## config.mk

```make
export PLATFORM = asap7
export DESIGN_NAME = axi_lite_mask_slave
export DESIGN_NICKNAME = d
export VERILOG_FILES = /design/src/rtl/axi_lite_pkg.sv /design/src/rtl/axi_lite_mask_regfile.sv /design/src/rtl/axi_lite_mask_slave.sv
export SDC_FILE = /design/constraint.sdc
export NUM_CORES = 1
export LEC_CHECK = 0
export BUFFER_PORTS_ARGS = -buffer_cell BUFx2_ASAP7_75t_R
export CAP_MARGIN = 30
export CORE_MARGIN = 1
export CORE_UTILIZATION = 61
export CORNER = BC
export DETAILED_ROUTE_END_ITERATION = 12
export PLACE_DENSITY = 0.88
export SLEW_MARGIN = 10
export SYNTH_ARGS = -nofsm -noshare
export SYNTH_HDL_FRONTEND = slang
export SYNTH_SLANG_ARGS = --single-unit
```

## constraint.sdc

```tcl
# times in ps, capacitances in fF
create_clock -name aclk -period 344 [get_ports aclk]
set_input_delay 34.4 -clock aclk [delete_from_list [all_inputs] [get_ports aclk]]
set_output_delay 34.4 -clock aclk [all_outputs]
set_load 1 [all_outputs]
```

## src/rtl/axi_lite_pkg.sv

```systemverilog
// Shared response codes, FSM state types and strobe-merge helper for the
// AXI4-Lite mask-register slave.
package axi_lite_pkg;

  localparam logic [1:0] RESP_OKAY   = 2'b00;
  localparam logic [1:0] RESP_SLVERR = 2'b10;

  typedef enum logic {W_IDLE, W_RESP} wr_state_t;
  typedef enum logic {R_IDLE, R_DATA} rd_state_t;

  // Byte-lane merge: lanes with a set strobe take new data, others keep old.
  function automatic logic [31:0] apply_strobe(input logic [31:0] old_word,
                                               input logic [31:0] new_word,
                                               input logic [3:0]  strb);
    logic [31:0] res;
    for (int b = 0; b < 4; b++) begin
      res[8*b +: 8] = strb[b] ? new_word[8*b +: 8] : old_word[8*b +: 8];
    end
    return res;
  endfunction

endpackage

```

## src/rtl/axi_lite_mask_regfile.sv

```systemverilog
// NUM_REGS x 32-bit mask register array: byte-strobe write, combinational
// read port, full array export and synchronous clear.
module axi_lite_mask_regfile
  import axi_lite_pkg::*;
#(
  parameter int NUM_REGS = 4,
  parameter int IDX_W    = 2
) (
  input  logic                   clk_i,
  input  logic                   srst_i,
  input  logic                   we_i,
  input  logic [IDX_W-1:0]       widx_i,
  input  logic [31:0]            wdata_i,
  input  logic [3:0]             wstrb_i,
  input  logic [IDX_W-1:0]       ridx_i,
  output logic [31:0]            rdata_o,
  output logic [NUM_REGS*32-1:0] regs_o
);

  logic [31:0] regs_q [NUM_REGS];

  always_ff @(posedge clk_i) begin
    if (srst_i) begin
      for (int i = 0; i < NUM_REGS; i++) regs_q[i] <= '0;
    end else if (we_i) begin
      regs_q[widx_i] <= apply_strobe(regs_q[widx_i], wdata_i, wstrb_i);
    end
  end

  assign rdata_o = regs_q[ridx_i];

  for (genvar gi = 0; gi < NUM_REGS; gi++) begin : g_export
    assign regs_o[32*gi +: 32] = regs_q[gi];
  end

endmodule

```

## src/rtl/axi_lite_mask_slave.sv

```systemverilog
// AXI4-Lite responder holding the fabric mask registers; exports the array and
// pulses a write notification on every committed in-range write.
module axi_lite_mask_slave
  import axi_lite_pkg::*;
#(
  parameter int ADDR_W   = 32,
  parameter int DATA_W   = 32,
  parameter int NUM_REGS = 4
) (
  input  logic                   aclk,
  input  logic                   areset,
  input  logic [ADDR_W-1:0]      s_axi_awaddr,
  input  logic [2:0]             s_axi_awprot,
  input  logic                   s_axi_awvalid,
  output logic                   s_axi_awready,
  input  logic [DATA_W-1:0]      s_axi_wdata,
  input  logic [3:0]             s_axi_wstrb,
  input  logic                   s_axi_wvalid,
  output logic                   s_axi_wready,
  output logic [1:0]             s_axi_bresp,
  output logic                   s_axi_bvalid,
  input  logic                   s_axi_bready,
  input  logic [ADDR_W-1:0]      s_axi_araddr,
  input  logic [2:0]             s_axi_arprot,
  input  logic                   s_axi_arvalid,
  output logic                   s_axi_arready,
  output logic [DATA_W-1:0]      s_axi_rdata,
  output logic [1:0]             s_axi_rresp,
  output logic                   s_axi_rvalid,
  input  logic                   s_axi_rready,
  output logic                   S_MASK_VALID,
  output logic [31:0]            S_MASK_ADDR,
  output logic [31:0]            S_MASK_DATA,
  output logic [NUM_REGS*32-1:0] S_MASK_REGS
);

  localparam int              IDX_W  = $clog2(NUM_REGS);
  localparam logic [ADDR_W-1:0] WINDOW = ADDR_W'(NUM_REGS * 4);

  logic unused_prot;
  assign unused_prot = ^{s_axi_awprot, s_axi_arprot};

  wr_state_t          wr_state_q;
  logic               awready_q, wready_q, aw_held_q, w_held_q;
  logic [ADDR_W-1:0]  awaddr_q;
  logic [DATA_W-1:0]  wdata_q;
  logic [3:0]         wstrb_q;
  logic               bvalid_q;
  logic [1:0]         bresp_q;
  logic               mask_valid_q;
  logic [31:0]        mask_addr_q, mask_data_q;

  rd_state_t          rd_state_q;
  logic               arready_q, rvalid_q;
  logic [DATA_W-1:0]  rdata_q;
  logic [1:0]         rresp_q;

  logic [31:0]        regs_arr [NUM_REGS];
  logic [31:0]        rd_word;
  logic [IDX_W-1:0]   w_idx, r_idx;
  logic               w_in_range, r_in_range, commit;

  assign w_idx      = awaddr_q[2 +: IDX_W];
  assign r_idx      = s_axi_araddr[2 +: IDX_W];
  assign w_in_range = awaddr_q < WINDOW;
  assign r_in_range = s_axi_araddr < WINDOW;
  assign commit     = (wr_state_q == W_IDLE) && aw_held_q && w_held_q;

  for (genvar gi = 0; gi < NUM_REGS; gi++) begin : g_unpack
    assign regs_arr[gi] = S_MASK_REGS[32*gi +: 32];
  end

  axi_lite_mask_regfile #(
    .NUM_REGS (NUM_REGS),
    .IDX_W    (IDX_W)
  ) u_regfile (
    .clk_i   (aclk),
    .srst_i  (areset),
    .we_i    (commit && w_in_range),
    .widx_i  (w_idx),
    .wdata_i (wdata_q),
    .wstrb_i (wstrb_q),
    .ridx_i  (r_idx),
    .rdata_o (rd_word),
    .regs_o  (S_MASK_REGS)
  );

  // Write path: AW and W captured independently, committed once both are held.
  always_ff @(posedge aclk) begin
    if (areset) begin
      wr_state_q   <= W_IDLE;
      awready_q    <= 1'b0;
      wready_q     <= 1'b0;
      aw_held_q    <= 1'b0;
      w_held_q     <= 1'b0;
      awaddr_q     <= '0;
      wdata_q      <= '0;
      wstrb_q      <= '0;
      bvalid_q     <= 1'b0;
      bresp_q      <= RESP_OKAY;
      mask_valid_q <= 1'b0;
      mask_addr_q  <= '0;
      mask_data_q  <= '0;
    end else begin
      mask_valid_q <= 1'b0;
      case (wr_state_q)
        W_IDLE: begin
          if (awready_q && s_axi_awvalid) begin
            awaddr_q  <= s_axi_awaddr;
            aw_held_q <= 1'b1;
          end
          if (wready_q && s_axi_wvalid) begin
            wdata_q  <= s_axi_wdata;
            wstrb_q  <= s_axi_wstrb;
            w_held_q <= 1'b1;
          end
          awready_q <= !(aw_held_q || (awready_q && s_axi_awvalid));
          wready_q  <= !(w_held_q || (wready_q && s_axi_wvalid));
          if (commit) begin
            bvalid_q   <= 1'b1;
            bresp_q    <= w_in_range ? RESP_OKAY : RESP_SLVERR;
            wr_state_q <= W_RESP;
            if (w_in_range) begin
              mask_valid_q <= 1'b1;
              mask_addr_q  <= 32'(awaddr_q);
              mask_data_q  <= apply_strobe(regs_arr[w_idx], wdata_q, wstrb_q);
            end
          end
        end
        W_RESP: begin
          if (s_axi_bready) begin
            bvalid_q   <= 1'b0;
            aw_held_q  <= 1'b0;
            w_held_q   <= 1'b0;
            awready_q  <= 1'b1;
            wready_q   <= 1'b1;
            wr_state_q <= W_IDLE;
          end
        end
        default: wr_state_q <= W_IDLE;
      endcase
    end
  end

  // Read path samples the array before any same-edge write lands.
  always_ff @(posedge aclk) begin
    if (areset) begin
      rd_state_q <= R_IDLE;
      arready_q  <= 1'b0;
      rvalid_q   <= 1'b0;
      rdata_q    <= '0;
      rresp_q    <= RESP_OKAY;
    end else begin
      case (rd_state_q)
        R_IDLE: begin
          arready_q <= 1'b1;
          if (arready_q && s_axi_arvalid) begin
            rdata_q    <= r_in_range ? rd_word : '0;
            rresp_q    <= r_in_range ? RESP_OKAY : RESP_SLVERR;
            rvalid_q   <= 1'b1;
            arready_q  <= 1'b0;
            rd_state_q <= R_DATA;
          end
        end
        R_DATA: begin
          if (s_axi_rready) begin
            rvalid_q   <= 1'b0;
            arready_q  <= 1'b1;
            rd_state_q <= R_IDLE;
          end
        end
        default: rd_state_q <= R_IDLE;
      endcase
    end
  end

  assign s_axi_awready = awready_q;
  assign s_axi_wready  = wready_q;
  assign s_axi_bvalid  = bvalid_q;
  assign s_axi_bresp   = bresp_q;
  assign s_axi_arready = arready_q;
  assign s_axi_rvalid  = rvalid_q;
  assign s_axi_rdata   = rdata_q;
  assign s_axi_rresp   = rresp_q;
  assign S_MASK_VALID  = mask_valid_q;
  assign S_MASK_ADDR   = mask_addr_q;
  assign S_MASK_DATA   = mask_data_q;

endmodule
```

# After elaboration in Yosys (flattened, before gate mapping)
# Memories as Yosys holds them, arrays and structs flattened.
# Index checks and enable logic that the tools add are counted.
totals:
  reg_bits: 178
  latchBits: 0
  ram_bits: 128
  romBits: 0
  in_bits: 113
  output_inout_bits: 234
  word_cells: 106
  n_memories: 1
classes:
  add_sub_neg: 0
  multipliers: 0
  div: 0
  order_cmp: 3
  eq_ne: 10
  shifts: 0
  n_mux: 45
  bitwise_logic: 4
  reduce_logical: 25
memory_table:
  columns: ["memory", "depth", "width", "rd", "rd_ports_with_merged_regs", "write_ports", "line_no", "source"]
  rows:
  - ["u_regfile.regs_q", 4, 32, 5, 0, 4, "axi_lite_mask_regfile.sv:20", "logic [31:0] regs_q [NUM_REGS];"]
ops:
  columns: ["operator", "n"]
  rows:
  - ["32-bit 2-to-1 mux", 4]
  - ["32-bit binary-select mux with 2-bit select", 1]
  - ["32-bit by 5-bit less-than comparator with 1-bit output, second input constant", 2]
  - ["8-bit 2-to-1 mux", 8]
  - ["32-bit OR reduction", 1]
  - ["2-bit AND reduction", 12]
  - ["1-bit 2-to-1 mux", 19]
  - ["1-bit one-hot mux with 2 select lines", 9]
  - ["2-bit != test, second input constant", 4]
  - ["1-bit logical AND", 6]
  - ["2-bit 2-to-1 mux", 3]
  - ["4-bit 2-to-1 mux", 1]
  - ["1-bit != test, second input constant", 4]
  - ["2-bit by 1-bit != test with 1-bit output, second input constant", 2]
  - ["3-bit >= comparator, second input constant", 1]
  - ["1-bit NOT", 3]
  - ["2-bit NOT with 3-bit output", 1]
  - ["3-bit AND reduction", 1]
  - ["3-bit OR reduction", 1]
  - ["1-bit logical NOT", 2]
  - ["1-bit logical OR", 2]

# Logic depth before layout (Yosys ltp)
# Gate-level depths: netlist (run 1).
logic_depth:
  ltp_word: 10
  ltp_mapped: 9
  ltp_nobuf: 5

# By module
# Synthesis (run 1) repeated with hierarchy kept, for this count alone.
hier_totals:
  cells_unflattened: 1633
  area_unflattened_um2: 209.019
modules_own_cells:
  columns: ["mod", "instances", "cells_per_inst", "area_per_inst_um2"]
  rows:
  - ["axi_lite_mask_slave", 1, 976, 121.991]
  - ["axi_lite_mask_regfile", 1, 657, 87.028]

# Least setup slack after synthesis (run 1)
# No wires, ideal clock.
synth_path:
  path_kind: "register to register"
  start: "register wstrb_q[2]"
  end: "memory u_regfile.regs_q[0][1]"
  setup_ps: 14.2
  arrival_ps: 204.9
  required_time_ps: 329.8
  setup_slack_ps: 124.9
  path_stages_with_launch: 10
  n_path_buf: 4
  path_cell_list: "DFFHQNx1 -> BUFx6f -> AND4x1 -> BUFx3 -> OR2x6 -> OR5x1 -> BUFx6f -> BUFx6f -> OR4x1 -> OAI21x1"
synth_lines:
  columns: ["element", "line_no", "source"]
  rows:
  - ["start, declared", "axi_lite_mask_slave.sv:47", "logic [3:0] wstrb_q;"]
  - ["start signal, assigned", "axi_lite_mask_slave.sv:114", "wstrb_q <= s_axi_wstrb;"]
  - ["end, declared", "axi_lite_mask_regfile.sv:20", null]

==> results of run 1 <==
==> area by class of cell <==
class,instances,area share [%]
Multi-Input combinational cell,1076,42.0
Sequential cell,304,34.0
Timing Repair Buffer,515,14.8
Inverter,248,4.17
Clock buffer,61,3.32
Tap cell,140,1.57
Clock inverter,2,0.0559
Tie cell,2,0.0336
==> cells in the mapped netlist (all sizes together) (37+ instances only) <==
master / count / share of area [%]
DFFHQN: 304 / 40
INV: 248 / 4.9
NAND2: 241 / 9.5
OA211: 236 / 12
BUF: 156 / 5.4
NOR2: 98 / 3.9
OR2: 64 / 2.6
OAI21: 63 / 3.3
OR4: 60 / 2.8
OA21: 50 / 2.3
OR3: 48 / 1.9
AO21: 39 / 1.5
AND2: 37 / 1.5
==> routing by layer <==
layer	vias to the layer above	track usage, %	routed length (um)
M6	0	0	0
M3	1666	33.0	2910
M1	6860	-	-
M4	284	5.00	861
M7	-	0	0
M5	0	3.31	214
M2	9729	34.2	1900
==> final timing paths <==
check | from | endpoint
worst max-delay path | wstrb_q[2] | u_regfile.regs_q[2][2]
worst min-delay path | s_axi_awaddr[17] | awaddr_q[17]
worst max register to register | wstrb_q[2] | u_regfile.regs_q[2][2]
worst min register to register | S_MASK_ADDR[6] | S_MASK_ADDR[6]
==> cell families (layout without fill, tap and decap cells) <==
group / Yosys count / count (layout) / share of synthesized area (%)
and+or+nand+nor: 610 / 610 / 24.9
AOI/OAI and AO/OA: 466 / 466 / 24.6
buffers and inverters: 404 / 826 / 10.3
DFF: 304 / 304 / 40.1
other: 1 / 2 / 0.0198
==> registers in the layout (all words and copies together) (netlist names) <==
| name | count |
|---|---|
| wstrb_q | 4 |
| s_axi_wready | 1 |
| wdata_q | 32 |
| s_axi_rresp | 1 |
| wr_state_q | 1 |
| s_axi_rdata | 32 |
| s_axi_bvalid | 1 |
| S_MASK_DATA | 32 |
| u_regfile.regs_q | 128 |
| rd_state_q | 1 |
| w_held_q | 1 |
| s_axi_awready | 1 |
| awaddr_q | 32 |
| S_MASK_VALID | 1 |
| s_axi_rvalid | 1 |
| S_MASK_ADDR | 32 |
| s_axi_bresp | 1 |
| aw_held_q | 1 |
| s_axi_arready | 1 |
==> layout by cell type (no fill, tap or decap), drive strengths merged <==
master,instances
AND2,37
AND3,31
AND4,14
AND5,2
AO21,39
AO221,1
AO32,32
AOI21,4
AOI211,1
BUF,576
DFFHQN,304
INV,250
NAND2,241
NAND3,1
NOR2,98
OA21,50
OA211,236
OA221,8
OAI21,63
OAI22,32
OR2,64
OR3,48
OR4,60
OR5,14
TIELO,2
==> metrics by stage <==
step,total power (W),setup slack [ps],utilization [%]
finish,0.00290,55.0,72.5
floorplan,0.00173,125,-
global route,0.00294,52.8,72.5
detailed placement,0.00179,62.3,67.2
CTS,0.00288,60.8,72.5
global placement,0.00178,65.7,67.2
==> power by group <==
group	total [W]	internal, W	switching, W	leakage, nW
clock network	0.00110	0.000614	0.000489	7.25
logic	0.000386	0.000185	0.000201	119
registers	0.00141	0.00137	0.0000348	50.1
total	0.00290	0.00217	0.000725	176
==> worst max-delay path, stage by stage (launching register included) <==
cell	delay [ps]
DFFHQNx1	54
AND4x1	41
OR2x6	34
OR5x1	65
BUFx6f	31
OR4x1	33
OAI21x1	7
==> results.md, run 1 <==
- Outcome: finished clean
- Max Fanout on Critical Path: 25
- CTS Buf Count: 36
- Primary FF master, synth: DFFHQNx1
- Clock skew: 6.22 ps
- CP endpoint kind: register
- Final Max Tran Viols: 0
- Htree depth: 2
- GPL Wtd Cong: 0.604
- Synth Cell Area: ~220 sq um
- Worst r2r path cells: 6
- Startpoint types: register
- Post-Layout Cell Count: 2348
- CTS tree: done
- Starting Density: between 60% and 70%
- Mean Syn Cell Area: 0.124 sq um
- Max frequency: 3460 MHz
- Post-synthesis register bit count: 304
- Leak Pwr: 176 nW
- Measured slew at the worst slew-check pin: 192 ps
- Hold Path Class: in2reg
- Placed Area: 242 sq um
- Core Area: ~360 sq um
- Fraction of registers with async set/reset: 0%
- Clk sinks: 304
- Sequential area share after synthesis: 40.1%
- Largest net degree at the start of global routing: 63
- Post-route minimum period: a little under 300 ps
- Layout area overhead: 17.9%
- Design area: around 260 sq um
- Vias in the first global route: 16673
- Unrepaired setup endpoints after global routing: false
- DR iter-0 viols: 382
- I/O Buffers: roughly 340
- Placed cells: 2144
- Die X: 21.0 um
- Multi-input logic area: 110 sq um
- PostCTS Resize Cnt: 0
- Area taken by flip-flops and latches: 88.7 sq um
- Vias per cell: around 8
- Max-slew headroom: 40.1%
- Filler cells: 1747
- First-pass GRT wire length: between 8 and 9 mm
- Hold WS: 4.23 ps
- R2R Setup Slk: approximately 55 ps
- GRT overflow: 0
- FP Rows: 70
- Max-cap viol count: 0
- Share of cells above drive strength 1: 44.3%
- DPL Wire Length: about 3.9 mm
- Die H: 21.0 um
- Max Buffers Root-to-Sink: 3
- Post-CTS setup buffers: 0
- Hold-fix buffers, CTS: 141
- Post-route ant nets: 0
- Setup TNS Final: 0 ps
- Total Routing Usage GR: roughly 16%
- Final #Nets: 2296
- Cells after Synth: 1785
- Crit path DAT: 348 ps
- Final setup violation count: 0
- Hold path depth: 4
- Fin crit share: 84.0%
- Total wire length: approximately 5.9 mm
- Ant. Diodes: 0
- Drt wl/cell: ~2.5 um
- Endpoints failing hold: 0
- Worst-path clk slew: 14 ps
- Critical path class: reg2reg
- Vias post-DR: about 19000
- Die area: 443 sq um
- Cell Pwr Density: about 11000 nW/um^2
- Root Buffer: BUFx4
- Synthesis Warnings: 1
- Crit path required time: 403 ps
- Residual DRC count: 0
- Worst-case vdd ir drop: 3.55 mV
- First drt pass iteration count: 4
- IO Pins: 347
- Worst-Skew Late Latency: approximately 74 ps
- Post-synthesis cell type count: 28
Note: power is estimated with default switching activity, not from simulation.
==> run 2: changes to the inputs <==
- CORE_UTILIZATION: 61 -> 51
- PLACE_DENSITY: 0.88 -> 0.79
- clock period: 344 -> 240 ps (I/O delays scaled with it)
==> run 2 against run 1 <==
The flow now finishes with violations (negative setup slack); critical endpoint is now S_MASK_DATA[15]; combinational power increased by 57%; cell count rose by 4.9%; highest routed layer is now M7; sequential share of layout area fell by 1.2 points; worst setup slack got worse by 58 ps; global-route usage decreased by 1.7 points.
==> results.md, run 2 (synthesis gave the netlist of run 1 again) <==
- Max-cap viol count: 0 (unchanged)
- Worst-case vdd ir drop: 7.12 mV (+100%)
- Final Power: 0.00420 W (+45%)
- CTS tree: done
- Top reg by flops: u_regfile.regs_q
- Crit path DAT: 312 ps (-36 ps)
- Die H: 22.8 um (+8.5%)
- Hold_sp: areset
- Reg2reg start: awaddr_q[3]
- Hold EP: s_axi_bvalid
- Reg-to-Reg End: S_MASK_DATA[15]
- R2R Setup Slk: -3 ps (-58 ps)
- Fin crit share: 101% (+17 points)
- Slowest CP cell: DFFHQNx3
- Worst-path clk slew: 12 ps (-2 ps)
- Clock skew: 4.93 ps (-1.29 ps)
- Measured slew at the worst slew-check pin: 172 ps (-19.7 ps)
- Endpoints failing hold: 0 (unchanged)
- Root Buffer: BUFx4
- Final setup violation count: 6 (+6)
- Layout area overhead: 22.3%
- CTS Buf Count: 37 (+2.8%)
- Core Area: 427 sq um (+19%)
- Hold WS: 3.66 ps (-0.571 ps)
- Most frequent cells in the layout: BUFx2, DFFHQNx1, INVx1
- GRT overflow: 0 (unchanged)
- IO Pins: 347 (unchanged)
- Ant. Diodes: 0 (unchanged)
- Htree depth: 2 (unchanged)
- Worst r2r path cells: 4 (-2)
- Vias per cell: 7.59 (-3.9%)
- Vias post-DR: 18694 (+0.84%)
- DPL Wire Length: 4.07 mm (+5.4%)
- Share of cells above drive strength 1: 46.8% (+2.5 points)
- First drt pass iteration count: 4 (unchanged)
- Unrepaired setup endpoints after global routing: false
- Starting Density: 51.8% (-9.7 points)
- Vias in the first global route: 17231 (+3.3%)
- Worst-Skew Late Latency: 74 ps (about the same)
- Crit path cell chain: BUFx24 > OA211x2 > OR3x1 > AO32x1
- Startpoint types: register
- Filler cells: 2147 (+23%)
- Die area: 521 sq um (+18%)
- Final #Nets: 2400 (+4.5%)
- Max Fanout on Critical Path: 67 (+170%)
- Residual DRC count: 0 (unchanged)
- CP peak stage delay: 62 ps (-2 ps)
- GPL Wtd Cong: 0.582 (-3.7%)
- Critical path class: reg2reg
- Buf+Inv Stages, Crit Path: 1 (unchanged)
- Final worst slack: -3.15 ps (-58.2 ps)
- PostCTS Resize Cnt: 0 (unchanged)
- Outcome: finished, violations left
- Post-route minimum period: 243 ps (-45.8 ps)
- Setup TNS Final: -10.9 ps (-10.9 ps)
- Cell Pwr Density: 15500 nW/um^2 (+40%)
- Cell family with the largest share of critical-path delay: compound AO/OA/AOI/OAI gates
- Post-Layout Cell Count: 2463 (+4.9%)
- First-pass GRT wire length: 9.39 mm (+6.4%)
- FP Rows: 76 (+8.6%)
- Max-slew headroom: 46.2% (+6.2 points)
- Hold path depth: 4 (unchanged)
- Crit path required time: 309 ps (-94 ps)
- Failing checks: negative setup slack
- Die X: 22.8 um (+8.5%)
- Clk sinks: 304 (unchanged)
- Total wire length: 6.15 mm (+4.6%)
- Placed cells: 2180 (+1.7%)
- Hold Path Class: in2reg
- Leak Pwr: 186 nW (+5.8%)
- DR iter-0 viols: 415 (+8.6%)
- Total Routing Usage GR: 13.9% (-1.7 points)
- Max reg flops: 128 (unchanged)
- Final Max Tran Viols: 0 (unchanged)
- CP endpoint kind: register
- Largest net degree at the start of global routing: 121 (+92%)
- Max frequency: 4110 MHz (+19%)
- Post-route ant nets: 0 (unchanged)
- Most common cell after layout, fill and taps aside: BUFx2
- I/O Buffers: 336 (unchanged)
- Max Buffers Root-to-Sink: 3 (unchanged)
- Drt wl/cell: 2.50 um (-0.31%)
-- run 2: cell types whose count changed in the layout (fill, tap and decap cells not counted) --
cell	change
BUFx24	+2
BUFx12	-2
BUFx4f	+6
BUFx2	+75
BUFx6f	+15
BUFx3	+7
-- run 2: cell type report --
cell class,instances,area (sq um),area share [%]
Clock inverter,2,0.146,0.0539
Tap cell,152,4.43,1.64
Tie cell,2,0.0875,0.0324
Clock buffer,61,8.59,3.18
Multi-Input combinational cell,1076,110,40.5
Sequential cell,304,88.7,32.8
Timing Repair Buffer,618,48.0,17.7
Inverter,248,10.9,4.02
-- run 2: repair_timing --
| action | in CTS | in global routing |
|---|---|---|
| endpoints found under the hold margin | 96 | 1 |
| hold buffers | 219 | 1 |
| endpoints found under the setup margin | 0 | 0 |
| setup buffers | 0 | 0 |
-- run 2: worst max-delay path by stage --
stage / start / endpoint / slack (ps) / depth (start not counted)
finish: awaddr_q[3] / S_MASK_DATA[15] / -3 / 4
CTS: awaddr_q[31] / u_regfile.regs_q[1][11] / 12 / 7
global route: awaddr_q[31] / u_regfile.regs_q[1][11] / 0.9 / 7
global placement: awaddr_q[31] / u_regfile.regs_q[1][22] / 15 / 8
detailed placement: awaddr_q[31] / u_regfile.regs_q[1][22] / 11 / 8
floorplan: wstrb_q[2] / u_regfile.regs_q[0][1] / 21 / 9
-- run 2: through the flow --
| step | utilization [%] | area [sq um] | setup WS (ps) |
|---|---|---|---|
| 2_1_floorplan | - | 221 | 20.9 |
| 5_1_grt | 63.4 | 270 | 0.935 |
| 4_1_cts | 63.4 | 270 | 12.5 |
| 6_report | 63.4 | 270 | -3.15 |
| 3_5_place_dp | 57.6 | 246 | 11.3 |
| 3_3_place_gp | 57.6 | 246 | 15.1 |
-- run 2: routing by layer --
layer	up-vias	wire length, um	global-route usage [%]
M4	234	777	4.43
M3	1437	3030	28.8
M5	2	175	2.68
M2	9952	2160	31.2
M1	7067	-	-
M7	-	6	0.128
M6	2	0	0
-- run 2: worst register-to-register path, stage delays in order (launching register included) --
cell and delay, ps:
DFFHQNx3 62, BUFx24 30, OA211x2 102, OR3x1 22, AO32x1 23
-- run 2: where the power goes --
group / switching (W) / leakage [nW] / total (W) / internal [W]
Clock: 0.000706 / 7.14 / 0.00157 / 0.000863
Sequential: 0.0000512 / 50.1 / 0.00202 / 0.00197
Combinational: 0.000300 / 129 / 0.000607 / 0.000307
